**src/rtl/mipi_csi_tx.sv**
```systemverilog
// Two-lane CSI-2 byte-level packet transmitter. Sends FS/FE short packets
// and long packets (prepare, sync, header + ECC, payload, CRC-16, trail)
// one byte per lane per clock, for receiver loopback and bring-up.
//
// state | meaning
// IDLE  | waiting for a command, cmd_ready high
// PREP  | HS-zero on both lanes
// SYNC  | sync byte 0xB8 on both lanes
// HDR0  | DI on lane0, WC[7:0] on lane1
// HDR1  | WC[15:8] on lane0, ECC on lane1
// PAY   | payload word per cycle, pix_ready high
// CRC   | CRC-16 low byte on lane0, high byte on lane1
// TRAIL | inverted last bit of each lane, repeated
// GAP   | LP gap, hs_en low
module mipi_csi_tx #(
    parameter logic [1:0] VC           = 2'd0,
    parameter int         PREP_CYCLES  = 4,
    parameter int         TRAIL_CYCLES = 4,
    parameter int         GAP_CYCLES   = 8
) (
    input  logic        sys_clk,
    input  logic        reset,
    input  logic        cmd_valid,
    output logic        cmd_ready,
    input  logic [1:0]  cmd_type,
    input  logic [5:0]  cmd_dt,
    input  logic [15:0] cmd_wc,
    input  logic [15:0] pix_data,
    input  logic        pix_valid,
    output logic        pix_ready,
    output logic [7:0]  lane0_byte,
    output logic [7:0]  lane1_byte,
    output logic        hs_en,
    output logic        busy,
    output logic [15:0] frame_num,
    output logic        err_underflow
);

    typedef enum logic [3:0] {
        IDLE, PREP, SYNC, HDR0, HDR1, PAY, CRC, TRAIL, GAP
    } state_t;

    // Parity-bit coverage of the 24-bit header {WC hi, WC lo, DI}
    localparam logic [23:0] P0_MASK = 24'hF12CB7;
    localparam logic [23:0] P1_MASK = 24'hF2555B;
    localparam logic [23:0] P2_MASK = 24'h749A6D;
    localparam logic [23:0] P3_MASK = 24'hB8E38E;
    localparam logic [23:0] P4_MASK = 24'hDF03F0;
    localparam logic [23:0] P5_MASK = 24'hEFFC00;

    state_t      state;
    logic [14:0] cnt;
    logic [1:0]  typ_q;
    logic [5:0]  dt_q;
    logic [15:0] wc_q;
    logic [15:0] crc_q;
    logic [7:0]  lane0_q;
    logic [7:0]  lane1_q;

    logic        long_pkt;
    logic [7:0]  di;
    logic [15:0] wc_field;
    logic [23:0] hdr;
    logic [7:0]  ecc;
    logic [7:0]  pay0;
    logic [7:0]  pay1;
    logic [15:0] crc_pay;

    function automatic logic [15:0] crc_byte(input logic [15:0] c, input logic [7:0] d);
        logic [15:0] r;
        r = c;
        for (int i = 0; i < 8; i++) begin
            if (r[0] ^ d[i]) r = (r >> 1) ^ 16'h8408;
            else             r = r >> 1;
        end
        return r;
    endfunction

    assign long_pkt = (typ_q == 2'd2);
    assign di       = long_pkt ? {VC, dt_q} : {VC, 5'd0, typ_q[0]};
    assign wc_field = long_pkt ? wc_q : frame_num;
    assign hdr      = {wc_field, di};
    assign ecc      = {2'b00, ^(hdr & P5_MASK), ^(hdr & P4_MASK), ^(hdr & P3_MASK),
                       ^(hdr & P2_MASK), ^(hdr & P1_MASK), ^(hdr & P0_MASK)};

    // A missing payload word is sent (and checksummed) as zeros so HS never stalls
    assign pay0    = pix_valid ? pix_data[7:0]  : 8'h00;
    assign pay1    = pix_valid ? pix_data[15:8] : 8'h00;
    assign crc_pay = crc_byte(crc_byte(crc_q, pay0), pay1);

    // Payload bytes pass straight through so the word accepted by pix_ready is the one on the lanes
    assign lane0_byte = (state == PAY) ? pay0 : lane0_q;
    assign lane1_byte = (state == PAY) ? pay1 : lane1_q;

    // Packet sequencer: state, timers and registered lane/handshake outputs
    always_ff @(posedge sys_clk) begin
        if (reset) begin
            state         <= IDLE;
            cnt           <= '0;
            typ_q         <= '0;
            dt_q          <= '0;
            wc_q          <= '0;
            crc_q         <= 16'hFFFF;
            lane0_q       <= 8'h00;
            lane1_q       <= 8'h00;
            hs_en         <= 1'b0;
            busy          <= 1'b0;
            cmd_ready     <= 1'b1;
            pix_ready     <= 1'b0;
            frame_num     <= 16'd1;
            err_underflow <= 1'b0;
        end else begin
            case (state)
                IDLE: begin
                    // Reserved type is accepted but produces nothing
                    if (cmd_valid && cmd_type != 2'd3) begin
                        typ_q     <= cmd_type;
                        dt_q      <= cmd_dt;
                        wc_q      <= cmd_wc & 16'hFFFE;
                        state     <= PREP;
                        cnt       <= 15'(PREP_CYCLES - 1);
                        hs_en     <= 1'b1;
                        busy      <= 1'b1;
                        cmd_ready <= 1'b0;
                        lane0_q   <= 8'h00;
                        lane1_q   <= 8'h00;
                    end
                end
                PREP: begin
                    if (cnt == '0) begin
                        state   <= SYNC;
                        lane0_q <= 8'hB8;
                        lane1_q <= 8'hB8;
                    end else begin
                        cnt <= cnt - 15'd1;
                    end
                end
                SYNC: begin
                    state   <= HDR0;
                    lane0_q <= di;
                    lane1_q <= wc_field[7:0];
                end
                HDR0: begin
                    state   <= HDR1;
                    lane0_q <= wc_field[15:8];
                    lane1_q <= ecc;
                    crc_q   <= 16'hFFFF;
                end
                HDR1: begin
                    if (typ_q == 2'd1)
                        frame_num <= (frame_num == 16'hFFFF) ? 16'd1 : frame_num + 16'd1;
                    if (long_pkt && wc_q[15:1] != '0) begin
                        state     <= PAY;
                        cnt       <= wc_q[15:1] - 15'd1;
                        pix_ready <= 1'b1;
                    end else if (long_pkt) begin
                        state   <= CRC;
                        lane0_q <= crc_q[7:0];
                        lane1_q <= crc_q[15:8];
                    end else begin
                        state   <= TRAIL;
                        cnt     <= 15'(TRAIL_CYCLES - 1);
                        lane0_q <= {8{~lane0_q[7]}};
                        lane1_q <= {8{~lane1_q[7]}};
                    end
                end
                PAY: begin
                    crc_q <= crc_pay;
                    if (!pix_valid) err_underflow <= 1'b1;
                    if (cnt == '0) begin
                        state     <= CRC;
                        pix_ready <= 1'b0;
                        lane0_q   <= crc_pay[7:0];
                        lane1_q   <= crc_pay[15:8];
                    end else begin
                        cnt <= cnt - 15'd1;
                    end
                end
                CRC: begin
                    state   <= TRAIL;
                    cnt     <= 15'(TRAIL_CYCLES - 1);
                    lane0_q <= {8{~lane0_q[7]}};
                    lane1_q <= {8{~lane1_q[7]}};
                end
                TRAIL: begin
                    if (cnt == '0) begin
                        state   <= GAP;
                        cnt     <= 15'(GAP_CYCLES - 1);
                        hs_en   <= 1'b0;
                        lane0_q <= 8'h00;
                        lane1_q <= 8'h00;
                    end else begin
                        cnt <= cnt - 15'd1;
                    end
                end
                GAP: begin
                    if (cnt == '0) begin
                        state     <= IDLE;
                        busy      <= 1'b0;
                        cmd_ready <= 1'b1;
                    end else begin
                        cnt <= cnt - 15'd1;
                    end
                end
                default: state <= IDLE;
            endcase
        end
    end

endmodule

```
**config.mk**
```make
export PLATFORM = asap7
export DESIGN_NAME = mipi_csi_tx
export DESIGN_NICKNAME = d
export VERILOG_FILES = /design/src/rtl/mipi_csi_tx.sv
export SDC_FILE = /design/constraint.sdc
export NUM_CORES = 1
export LEC_CHECK = 0
export BUFFER_PORTS_ARGS = -buffer_cell BUFx2_ASAP7_75t_R
export CAP_MARGIN = 20
export CORE_MARGIN = 0.75
export CORE_UTILIZATION = 61
export CORNER = TC
export CTS_CLUSTER_DIAMETER = 5
export CTS_CLUSTER_SIZE = 40
export DETAILED_ROUTE_END_ITERATION = 10
export HOLD_SLACK_MARGIN = 2.0
export PLACE_DENSITY = 0.82
export SETUP_SLACK_MARGIN = 2.0
export SLEW_MARGIN = 40
export SYNTH_ARGS = -nofsm -noshare
export SYNTH_HDL_FRONTEND = slang
export SYNTH_SLANG_ARGS = --single-unit
```
**constraint.sdc**
```tcl
# times in ps, capacitances in fF
create_clock -name sys_clk -period 700 [get_ports sys_clk]
set_clock_uncertainty 20 [all_clocks]
set_input_delay 35 -clock sys_clk [delete_from_list [all_inputs] [get_ports sys_clk]]
set_output_delay 35 -clock sys_clk [all_outputs]
set_load 1 [all_outputs]
```
==> results of run 1 <==
## layer usage
layer  vias up  GRT usage (%)
M3         574           27.3
M7           -              0
M1        3397              -
M6           0              0
M5           0           2.43
M4          47           2.97
M2        4806           30.9
## power breakdown
group          total [mW]  internal (mW)  switching, mW
sequential          0.284          0.223         0.0612
combinational       0.606          0.314          0.292
clock               0.122         0.0571         0.0647
total                1.01          0.594          0.418
## flip-flops by register name (all words and copies together), names as in the netlist, 2 cells and up
signal	count
frame_num	16
dt_q	6
wc_q	15
lane1_q	8
state	4
typ_q	2
lane0_q	8
cnt	15
crc_q	16
## synth_stat cells, drive strengths merged
| library cell | instances |
|---|---|
| AO21 | 89 |
| AO221 | 5 |
| AO31 | 2 |
| INV | 47 |
| XNOR2 | 65 |
| AND2 | 33 |
| OR4 | 17 |
| NOR2 | 34 |
| AO32 | 9 |
| NAND2 | 70 |
| OA211 | 46 |
| OA21 | 51 |
| OAI21 | 25 |
| AND3 | 65 |
| OA222 | 7 |
| OA31 | 5 |
| OAI22 | 6 |
| AOI21 | 30 |
| AOI211 | 10 |
| DFFHQN | 95 |
| AOI221 | 4 |
| AND4 | 13 |
| AO22 | 1 |
| OR2 | 13 |
| BUF | 78 |
| NOR3 | 10 |
| AND5 | 2 |
| OR5 | 4 |
| OR3 | 25 |
| AOI22 | 3 |
| XOR2 | 41 |
| NAND3 | 12 |
| AO211 | 3 |
## kinds of logic (layout without fill, tap and decap cells)
group	after synthesis	after routing
and+or+nand+nor	298	298
AOI/OAI and AO/OA	296	296
buffers and inverters	125	201
xor gates and xnor gates	106	106
DFF	95	95
## per-stage QoR
step                utilization [%]  hold WS, ps
floorplan                         -         34.4
global placement               64.1         40.0
detailed placement             64.4         40.4
CTS                            67.7         4.71
global route                   67.7         3.31
finish                         67.7         5.91
## cell type report
type	instances	area, µm²	area share, %
multi-input combinational	700	79.5	63.4
sequential	95	27.7	22.1
timing repair buffer	138	10.4	8.28
tap	100	2.92	2.33
inverter	47	2.08	1.66
clock buffer	11	1.79	1.43
clock inverter	5	1.01	0.802
## worst reg2reg max path, delay by kind of cell, from the launching register on
| kind | cells | stage delay (ps) |
|---|---|---|
| AO/OA/AOI/OAI | 3 | 71 |
| buffers and inverters | 1 | 57 |
| flip-flops | 1 | 97 |
| AND/OR/NAND/NOR | 4 | 270 |
## how the worst min path moves through the flow
stage	startpoint	end	slack (ps)
global route	cmd_wc[13]	wc_q[13]$_SDFFE_PP0P_	3
detailed placement	lane0_q[4]$_SDFFE_PP0P_	lane0_q[4]$_SDFFE_PP0P_	40
global placement	lane0_q[4]$_SDFFE_PP0P_	lane0_q[4]$_SDFFE_PP0P_	40
finish	cmd_wc[13]	wc_q[13]$_SDFFE_PP0P_	6
floorplan	cmd_dt[0]	dt_q[0]$_SDFFE_PP0P_	34
CTS	cmd_wc[13]	wc_q[13]$_SDFFE_PP0P_	5
==> results.yml, run 1 <==
sta:
  max_freq_mhz: 1900
  drv_slew: 0
  fin_crit_ps: 527
  setup_viol: 0
  rsz0062_at_grt: "no"
  setup_slack_ps: 173
  tightest_slew_ps: 163
  min_period_over_period_pct: 75.3
  hold_viol: 0
  slew_headroom_pct: 49.2
  fin_tns_setup_ps: 0
floorplan:
  core_um2: 185
  die_y_um: 15.2
  row_count: 50
  die_area_um2: 232
  dieWidth_um: 15.2
  start_util_pct: 62.2
  pin_count: 81
yosys:
  synth-seq-cells: 95
  synthTopCellsByArea: "DFFHQNx1 24%, XNOR2x2 8.9%, AO21x1 6.8%"
  synth_fa_ha_area_share_pct: 0
  netlist_area_um2: 115
  synth_cell_types: 38
  yosysSeqAreaShare_pct: 24.1
  syn_inst: 920
  synth_compound_area_share_pct: 29.6
  ys_warn_count: 1
  yosysTopAreaCellShare_pct: 24.1
  synth-simple-area-share_pct: 24.7
  yosysTopAreaCell: "DFFHQNx1"
  synth.avg_cell_area_um2: 0.125
  synth_comb_area_leader: "compound AO/OA/AOI/OAI gates"
  synth_xor_area_share_pct: 14.8
  syn_nets: 964
detailed_routing:
  routed_via_density: 8.05
  wl_m3_um: 1250
  wl_m4_um: 257
  routed_wl_um: 2500
  wl_m2_um: 948
  vias: 8824
  drt_iter0_drc: 200
  drt-wirelength-per-cell_um: 2.28
  postRouteAntennaNets: 0
  dr.pass1.iters: 4
  drc: 0
  topRoutingLayerUsed: "M5"
critical_path:
  cp_top_family: "simple AND/OR/NAND/NOR gates"
  arrival_ps: 564
  timing.rr.start: "wc_q[1]$_SDFFE_PP0P_"
  critPathCapture: "lane1_q[5]$_SDFFE_PP0P_"
  crit_required_ps: 737
  crit_path_start_kind: "flip-flop"
  crit_path_top_delay_cell: "DFFHQNx1"
  r2r_cells: 8
  reg2reg_to: "lane1_q[5]$_SDFFE_PP0P_"
  path_max_fanout: 12
  crit_buf_inv: 1
  crit_path_end_kind: "flip-flop"
  path_depth: 8
  path_cells: "AND4x1 -> AND5x2 -> NOR3x1 -> OR3x1 -> BUFx3 -> AOI21x1 -> OA31x2 -> AO21x1"
  crit_path_start: "wc_q[1]$_SDFFE_PP0P_"
  crit_type: "flip-flop to flip-flop"
  ff2ff_setup_slack_ps: 173
  max_stage_delay_ps: 97
power:
  power_mw: 1.01
  leakage_nw: 113
  powerDensity_nw_per_um2: 8070
  vdd_drop_max_uv: 2840
final_layout:
  postLayoutCellArea_um2: 125
  n_fill_cell: 1009
  layout-drive-gt1-share_pct: 42.4
  final_common_cell: "BUFx2"
  layout.cells.non_filler: 1096
  num-nets-final: 1035
  mostFrequentLayoutCells: "126 x BUFx2, 94 x DFFHQNx1, 89 x AO21x1"
  area_growth_pct: 8.97
  antenna_cells: 0
grt:
  grt_start_max_net_pins: 48
  grt_pass1_vias: 7900
  overflow: 0
  grt_pass1_wl_um: 3900
  gr-usage-all-layers_pct: 13.1
clocking:
  clock_latency_ps: 70
  cts_resized: 0
  cts_tree: "done"
  ctsHoldBuffers: 47
  cts_root_buf: "BUFx4"
  cts_setup_buffers: 0
  clkTransAtPathRegs_ps: 33
  htree_num_levels: 3
  cts_max_path_buffers: 2
  cts_buffers: 9
  cts_num_sinks: 95
status:
  status: "finished, final reports clean"
placed_design:
  dpl.hpwl_um: 1820
  placed_cells: 1033
  gp_routability_congestion: 0.611
  port_buffers: 79
  dp_slack_ps: 181
  placed_area_um2: 119
flow_run:
  cap_violations: 0
hold_path:
  hp-class: "input pin to flip-flop"
  hold_path_depth: 4
Note: power is estimated with default switching activity, not from simulation.
==> inputs of run 2 (changes only) <==
==> constraint.sdc (replaced) <==
# times in ps, capacitances in fF
create_clock -name sys_clk -period 500 [get_ports sys_clk]
set_clock_uncertainty 20 [all_clocks]
set_input_delay 25 -clock sys_clk [delete_from_list [all_inputs] [get_ports sys_clk]]
set_output_delay 25 -clock sys_clk [all_outputs]
set_load 1 [all_outputs]
==> run 2 against run 1 <==
  * Hold slack worse by 0.74 ps
  * Total power is 42% higher
  * Flip-flop and latch count stayed put
  * Critical endpoint is now lane1_byte[4]
==> results.yml, run 2 (synthesis gave the netlist of run 1 again) <==
status:
  status: "finished, final reports clean"
power:
  swShare_pct: 40.7
  p_int_uw: 850
  p_seq_share_pct: 25.7
  vdd_drop_max_uv: 4480
  p_comb_share_pct: 62.7
  leakage_nw: 117
  powerDensity_nw_per_um2: 11200
  clockPowerShare_pct: 11.6
  p_sw_uw: 583
final_layout:
  antenna_cells: 0
  layout-drive-gt1-share_pct: 44.2
  top_regs: "crc_q (16), frame_num (16)"
  area_growth_pct: 10.9
  num-nets-final: 1069
  mostFrequentLayoutCells: "149 x BUFx2, 95 x DFFHQNx1, 89 x AO21x1"
  final_common_cell: "BUFx2"
critical_path:
  r2r_cells: 8
  arrival_ps: 437
  critPathCapture: "lane1_byte[4]"
  crit_path_start: "state[3]$_SDFFE_PP0P_"
  reg2reg_to: "cnt[9]$_SDFFE_PP0P_"
  timing.rr.start: "cnt[0]$_SDFFE_PP0P_"
  path_max_fanout: 31
  crit_type: "flip-flop to primary output"
  crit_path_start_kind: "flip-flop"
  ff2ff_setup_slack_ps: 55
  crit_required_ps: 455
  crit_path_end_kind: "primary output"
clocking:
  clkTransAtPathRegs_ps: 31
  cts_resized: 0
  ctsHoldBuffers: 68
  clock_latency_ps: 68
  htree_num_levels: 3
  cts_setup_buffers: 0
  cts_num_sinks: 95
  cts_tree: "done"
  cts_buffers: 9
  cts_max_path_buffers: 2
  cts_root_buf: "BUFx4"
hold_path:
  holdCritStartpoint: "cmd_type[0]"
  hp-class: "input pin to flip-flop"
floorplan:
  core_um2: 185
  start_util_pct: 62.2
  die_area_um2: 232
  die_y_um: 15.2
  dieWidth_um: 15.2
  row_count: 50
  pin_count: 81
detailed_routing:
  routed_via_density: 8.03
  postRouteAntennaNets: 0
  drc: 0
  drt_iter0_drc: 289
  dr.pass1.iters: 4
  vias: 9069
  drt-wirelength-per-cell_um: 2.28
  routed_wl_um: 2580
grt:
  gr-usage-all-layers_pct: 13.5
  grt_pass1_wl_um: 4000
  overflow: 0
  grt_pass1_vias: 8042
  grt_start_max_net_pins: 41
sta:
  tightest_slew_ps: 166
  hold_viol: 0
  drv_slew: 0
  max_freq_mhz: 2080
  slew_headroom_pct: 48.1
  min_period_over_period_pct: 96.3
  setup_viol: 0
  rsz0062_at_grt: "no"
  fin_tns_setup_ps: 0
  fin_crit_ps: 482
  setup_slack_ps: 18.3
flow_run:
  cap_violations: 0
placed_design:
  gp_routability_congestion: 0.608
  port_buffers: 79
  dpl.hpwl_um: 1850
  dp_slack_ps: 70.1
run 2: metrics by stage:
stage                     power, mW  instance area (µm²)  util [%]  hold slack [ps]  std cells
after floorplan                1.15                  115         -             24.4        920
after global placement         1.23                  120      65.0             39.3       1046
after detailed placement       1.24                  120      65.0             40.8       1046
after CTS                      1.42                  128      68.9             3.48       1130
after global routing           1.47                  128      68.9             3.39       1130
final                          1.43                  128      68.9             5.18       1130
run 2: area by class of cell:
| type | count | area (µm²) |
|---|---|---|
| repair buffers | 172 | 13.1 |
| clock inverters | 2 | 0.175 |
| clock buffers | 14 | 2.14 |
| flip-flops and latches | 95 | 27.7 |
| inverters | 47 | 2.08 |
| well taps | 100 | 2.92 |
| fillers | 950 | 57.5 |
| multi-input cells | 700 | 79.5 |
run 2: critical path: stages (launching register included):
cell and delay [ps]:
DFFHQNx1 61, BUFx3 44, INVx1 39, OR3x1 51, NOR2x1 53, BUFx6f 47
AND3x1 30, AO21x1 17, BUFx2 19
run 2: worst min-delay path by stage:
stage,to,cells past startpoint
6_report,typ_q[0]$_SDFFE_PP0P_,4
5_1_grt,typ_q[1]$_SDFFE_PP0P_,4
4_1_cts,typ_q[0]$_SDFFE_PP0P_,4
3_5_place_dp,wc_q[1]$_SDFFE_PP0P_,2
3_3_place_gp,lane0_q[5]$_SDFFE_PP0P_,1
2_1_floorplan,dt_q[0]$_SDFFE_PP0P_,1
run 2: power groups by stage:
stage / combinational [mW] / clock, mW / sequential (mW)
3_5_place_dp: 0.866 / 0 / 0.377
5_1_grt: 0.932 / 0.171 / 0.371
2_1_floorplan: 0.791 / 0 / 0.361
3_3_place_gp: 0.857 / 0 / 0.377
6_report: 0.898 / 0.166 / 0.369
4_1_cts: 0.888 / 0.165 / 0.367
run 2: routing by layer:
metal	global-route usage, %	wire (µm)
M2	30.8	936
M5	2.50	52
M7	0	0
M6	0	0
M3	28.7	1310
M4	3.10	284
==> inputs of run 3 (changes only) <==
--- a/config.mk
+++ b/config.mk
@@ -8,13 +8,13 @@
 export BUFFER_PORTS_ARGS = -buffer_cell BUFx2_ASAP7_75t_R
 export CAP_MARGIN = 20
 export CORE_MARGIN = 0.75
-export CORE_UTILIZATION = 61
+export CORE_UTILIZATION = 30
 export CORNER = TC
 export CTS_CLUSTER_DIAMETER = 5
 export CTS_CLUSTER_SIZE = 40
 export DETAILED_ROUTE_END_ITERATION = 10
 export HOLD_SLACK_MARGIN = 2.0
-export PLACE_DENSITY = 0.82
+export PLACE_DENSITY = 0.47
 export SETUP_SLACK_MARGIN = 2.0
 export SLEW_MARGIN = 40
 export SYNTH_ARGS = -nofsm -noshare
==> run 3 against run 2 <==
  * Routed wire length rose by 20%
  * Flip-flop and latch count did not move
  * Non-clock buffer count rose by 13
  * Via count fell by 1.6%
  * First-iteration DRC count fell by 16%
  * Sequential share of layout area fell by 0.56 points
  * Clock power rose by 24%
  * Clock-buffer cell count fell by 1
  * Register-to-register slack improved by 15 ps
  * Global-route usage fell by 5.1 points
  * Combinational power rose by 3.2%
  * Cell count rose by 5.0%
  * Largest cell class unchanged
==> results.yml, run 3 (synthesis gave the netlist of run 1 again) <==
floorplan:
  pin_count: 81
  row_count: 72
  die_y_um: 21.1
  core_um2: 380
  dieWidth_um: 21.1
  die_area_um2: 445
  start_util_pct: 30.3
sta:
  tightest_slew_ps: 176
  max_freq_mhz: 2110
  slew_headroom_pct: 45.0
  hold_viol: 0
  drv_slew: 0
  setup_viol: 0
  fin_tns_setup_ps: 0
  rsz0062_at_grt: "no"
  fin_crit_ps: 475
  min_period_over_period_pct: 95.0
detailed_routing:
  wl_m4_um: 129
  wl_m3_um: 1490
  drt-wirelength-per-cell_um: 2.60
  dr.pass1.iters: 4
  routed_via_density: 7.52
  drt_iter0_drc: 242
  wl_m2_um: 1430
  routed_wl_um: 3080
  postRouteAntennaNets: 0
  vias: 8923
  drc: 0
critical_path:
  path_max_fanout: 24
  timing.rr.start: "cnt[0]$_SDFFE_PP0P_"
  r2r_cells: 7
  critPathCapture: "lane0_byte[6]"
  arrival_ps: 430
  reg2reg_to: "lane1_q[3]$_SDFFE_PP0P_"
  ff2ff_setup_slack_ps: 70
  crit_type: "flip-flop to primary output"
  crit_path_end_kind: "primary output"
  crit_path_start: "state[3]$_SDFFE_PP0P_"
  crit_path_start_kind: "flip-flop"
  crit_required_ps: 455
final_layout:
  area_growth_pct: 13.8
  mostFrequentLayoutCells: "150 x BUFx2, 95 x DFFHQNx1, 89 x AO21x1"
  final_common_cell: "BUFx2"
  multi_input_area_um2: 79.6
  fin_util_pct: 34.5
  seq_area_um2: 27.7
  num-nets-final: 1082
  top_regs: "crc_q (16), frame_num (16)"
  layout-drive-gt1-share_pct: 45.1
  n_fill_cell: 1862
  antenna_cells: 0
  layout.cells.non_filler: 1187
  postLayoutCellArea_um2: 131
power:
  power_mw: 1.49
  powerDensity_nw_per_um2: 11400
  vdd_drop_max_uv: 4310
  leakage_nw: 121
clocking:
  cts_num_sinks: 95
  cts_setup_buffers: 0
  clock_latency_ps: 70
  htree_num_levels: 3
  cts_buffers: 9
  clkTransAtPathRegs_ps: 33
  cts_tree: "done"
  cts_max_path_buffers: 2
  cts_root_buf: "BUFx4"
hold_path:
  hp-class: "input pin to flip-flop"
  hold_path_depth: 5
placed_design:
  dpl.hpwl_um: 2300
  gp_routability_congestion: 0.563
  port_buffers: 79
  placed_area_um2: 123
  placed_cells: 1100
grt:
  gr-usage-all-layers_pct: 8.40
  grt_pass1_wl_um: 4600
  grt_start_max_net_pins: 44
  grt_pass1_vias: 8047
  overflow: 0
status:
  status: "finished, final reports clean"
flow_run:
  cap_violations: 0
## run 3: timing repair
| action | in CTS | in global routing |
|---|---|---|
| hold buffers | 71 | 0 |
| resized for setup | 0 | 1 |
| hold endpoints to repair | 24 | 0 |
| endpoints found under the setup margin | 0 | 14 |
## run 3: where the power goes
part           switching [mW]  internal, mW
clock network          0.0900         0.116
registers              0.0491         0.312
logic                   0.465         0.463
## run 3: worst min path at each step
| stage | startpoint | to | slack (ps) |
|---|---|---|---|
| 3_5_place_dp | lane0_q[4]$_SDFFE_PP0P_ | lane0_q[4]$_SDFFE_PP0P_ | 40 |
| 3_3_place_gp | cmd_dt[0] | dt_q[0]$_SDFFE_PP0P_ | 41 |
| 2_1_floorplan | cmd_dt[0] | dt_q[0]$_SDFFE_PP0P_ | 24 |
| 6_report | cmd_wc[13] | wc_q[13]$_SDFFE_PP0P_ | 12 |
| 5_1_grt | cmd_wc[1] | wc_q[1]$_SDFFE_PP0P_ | 7 |
| 4_1_cts | cmd_wc[3] | wc_q[3]$_SDFFE_PP0P_ | 7 |
## run 3: through the flow
step,hold WS (ps),setup slack [ps]
6_report,11.8,25.2
5_1_grt,6.87,4.45
4_1_cts,6.68,4.12
3_5_place_dp,40.4,75.9
3_3_place_gp,40.7,77.2
2_1_floorplan,24.4,100
## run 3: layer usage
metal / GRT usage, % / share of wire [%] / vias to the layer above
M1: - / - / 3491
M2: 21.2 / 46 / 5072
M3: 16.8 / 48 / 322
M4: 1.36 / 4.2 / 38
M5: 1.16 / 1.1 / 0
M6: 0 / 0 / 0
M7: 0 / 0 / -
## run 3: critical path, stage by stage (launching register included)
cell and delay (ps):
DFFHQNx1 62, BUFx3 45, INVx1 38, OR3x1 55
NOR2x2 34, BUFx3 48, AND3x1 32, AO21x1 16
BUFx2 19
## run 3: area by class of cell
class                   count  share of cell area (%)
multi-input cells         700                    60.8
well taps                 144                    3.21
repair buffers            185                    10.8
clock inverters             3                   0.423
flip-flops and latches     95                    21.2
clock buffers              13                    2.04
inverters                  47                    1.60
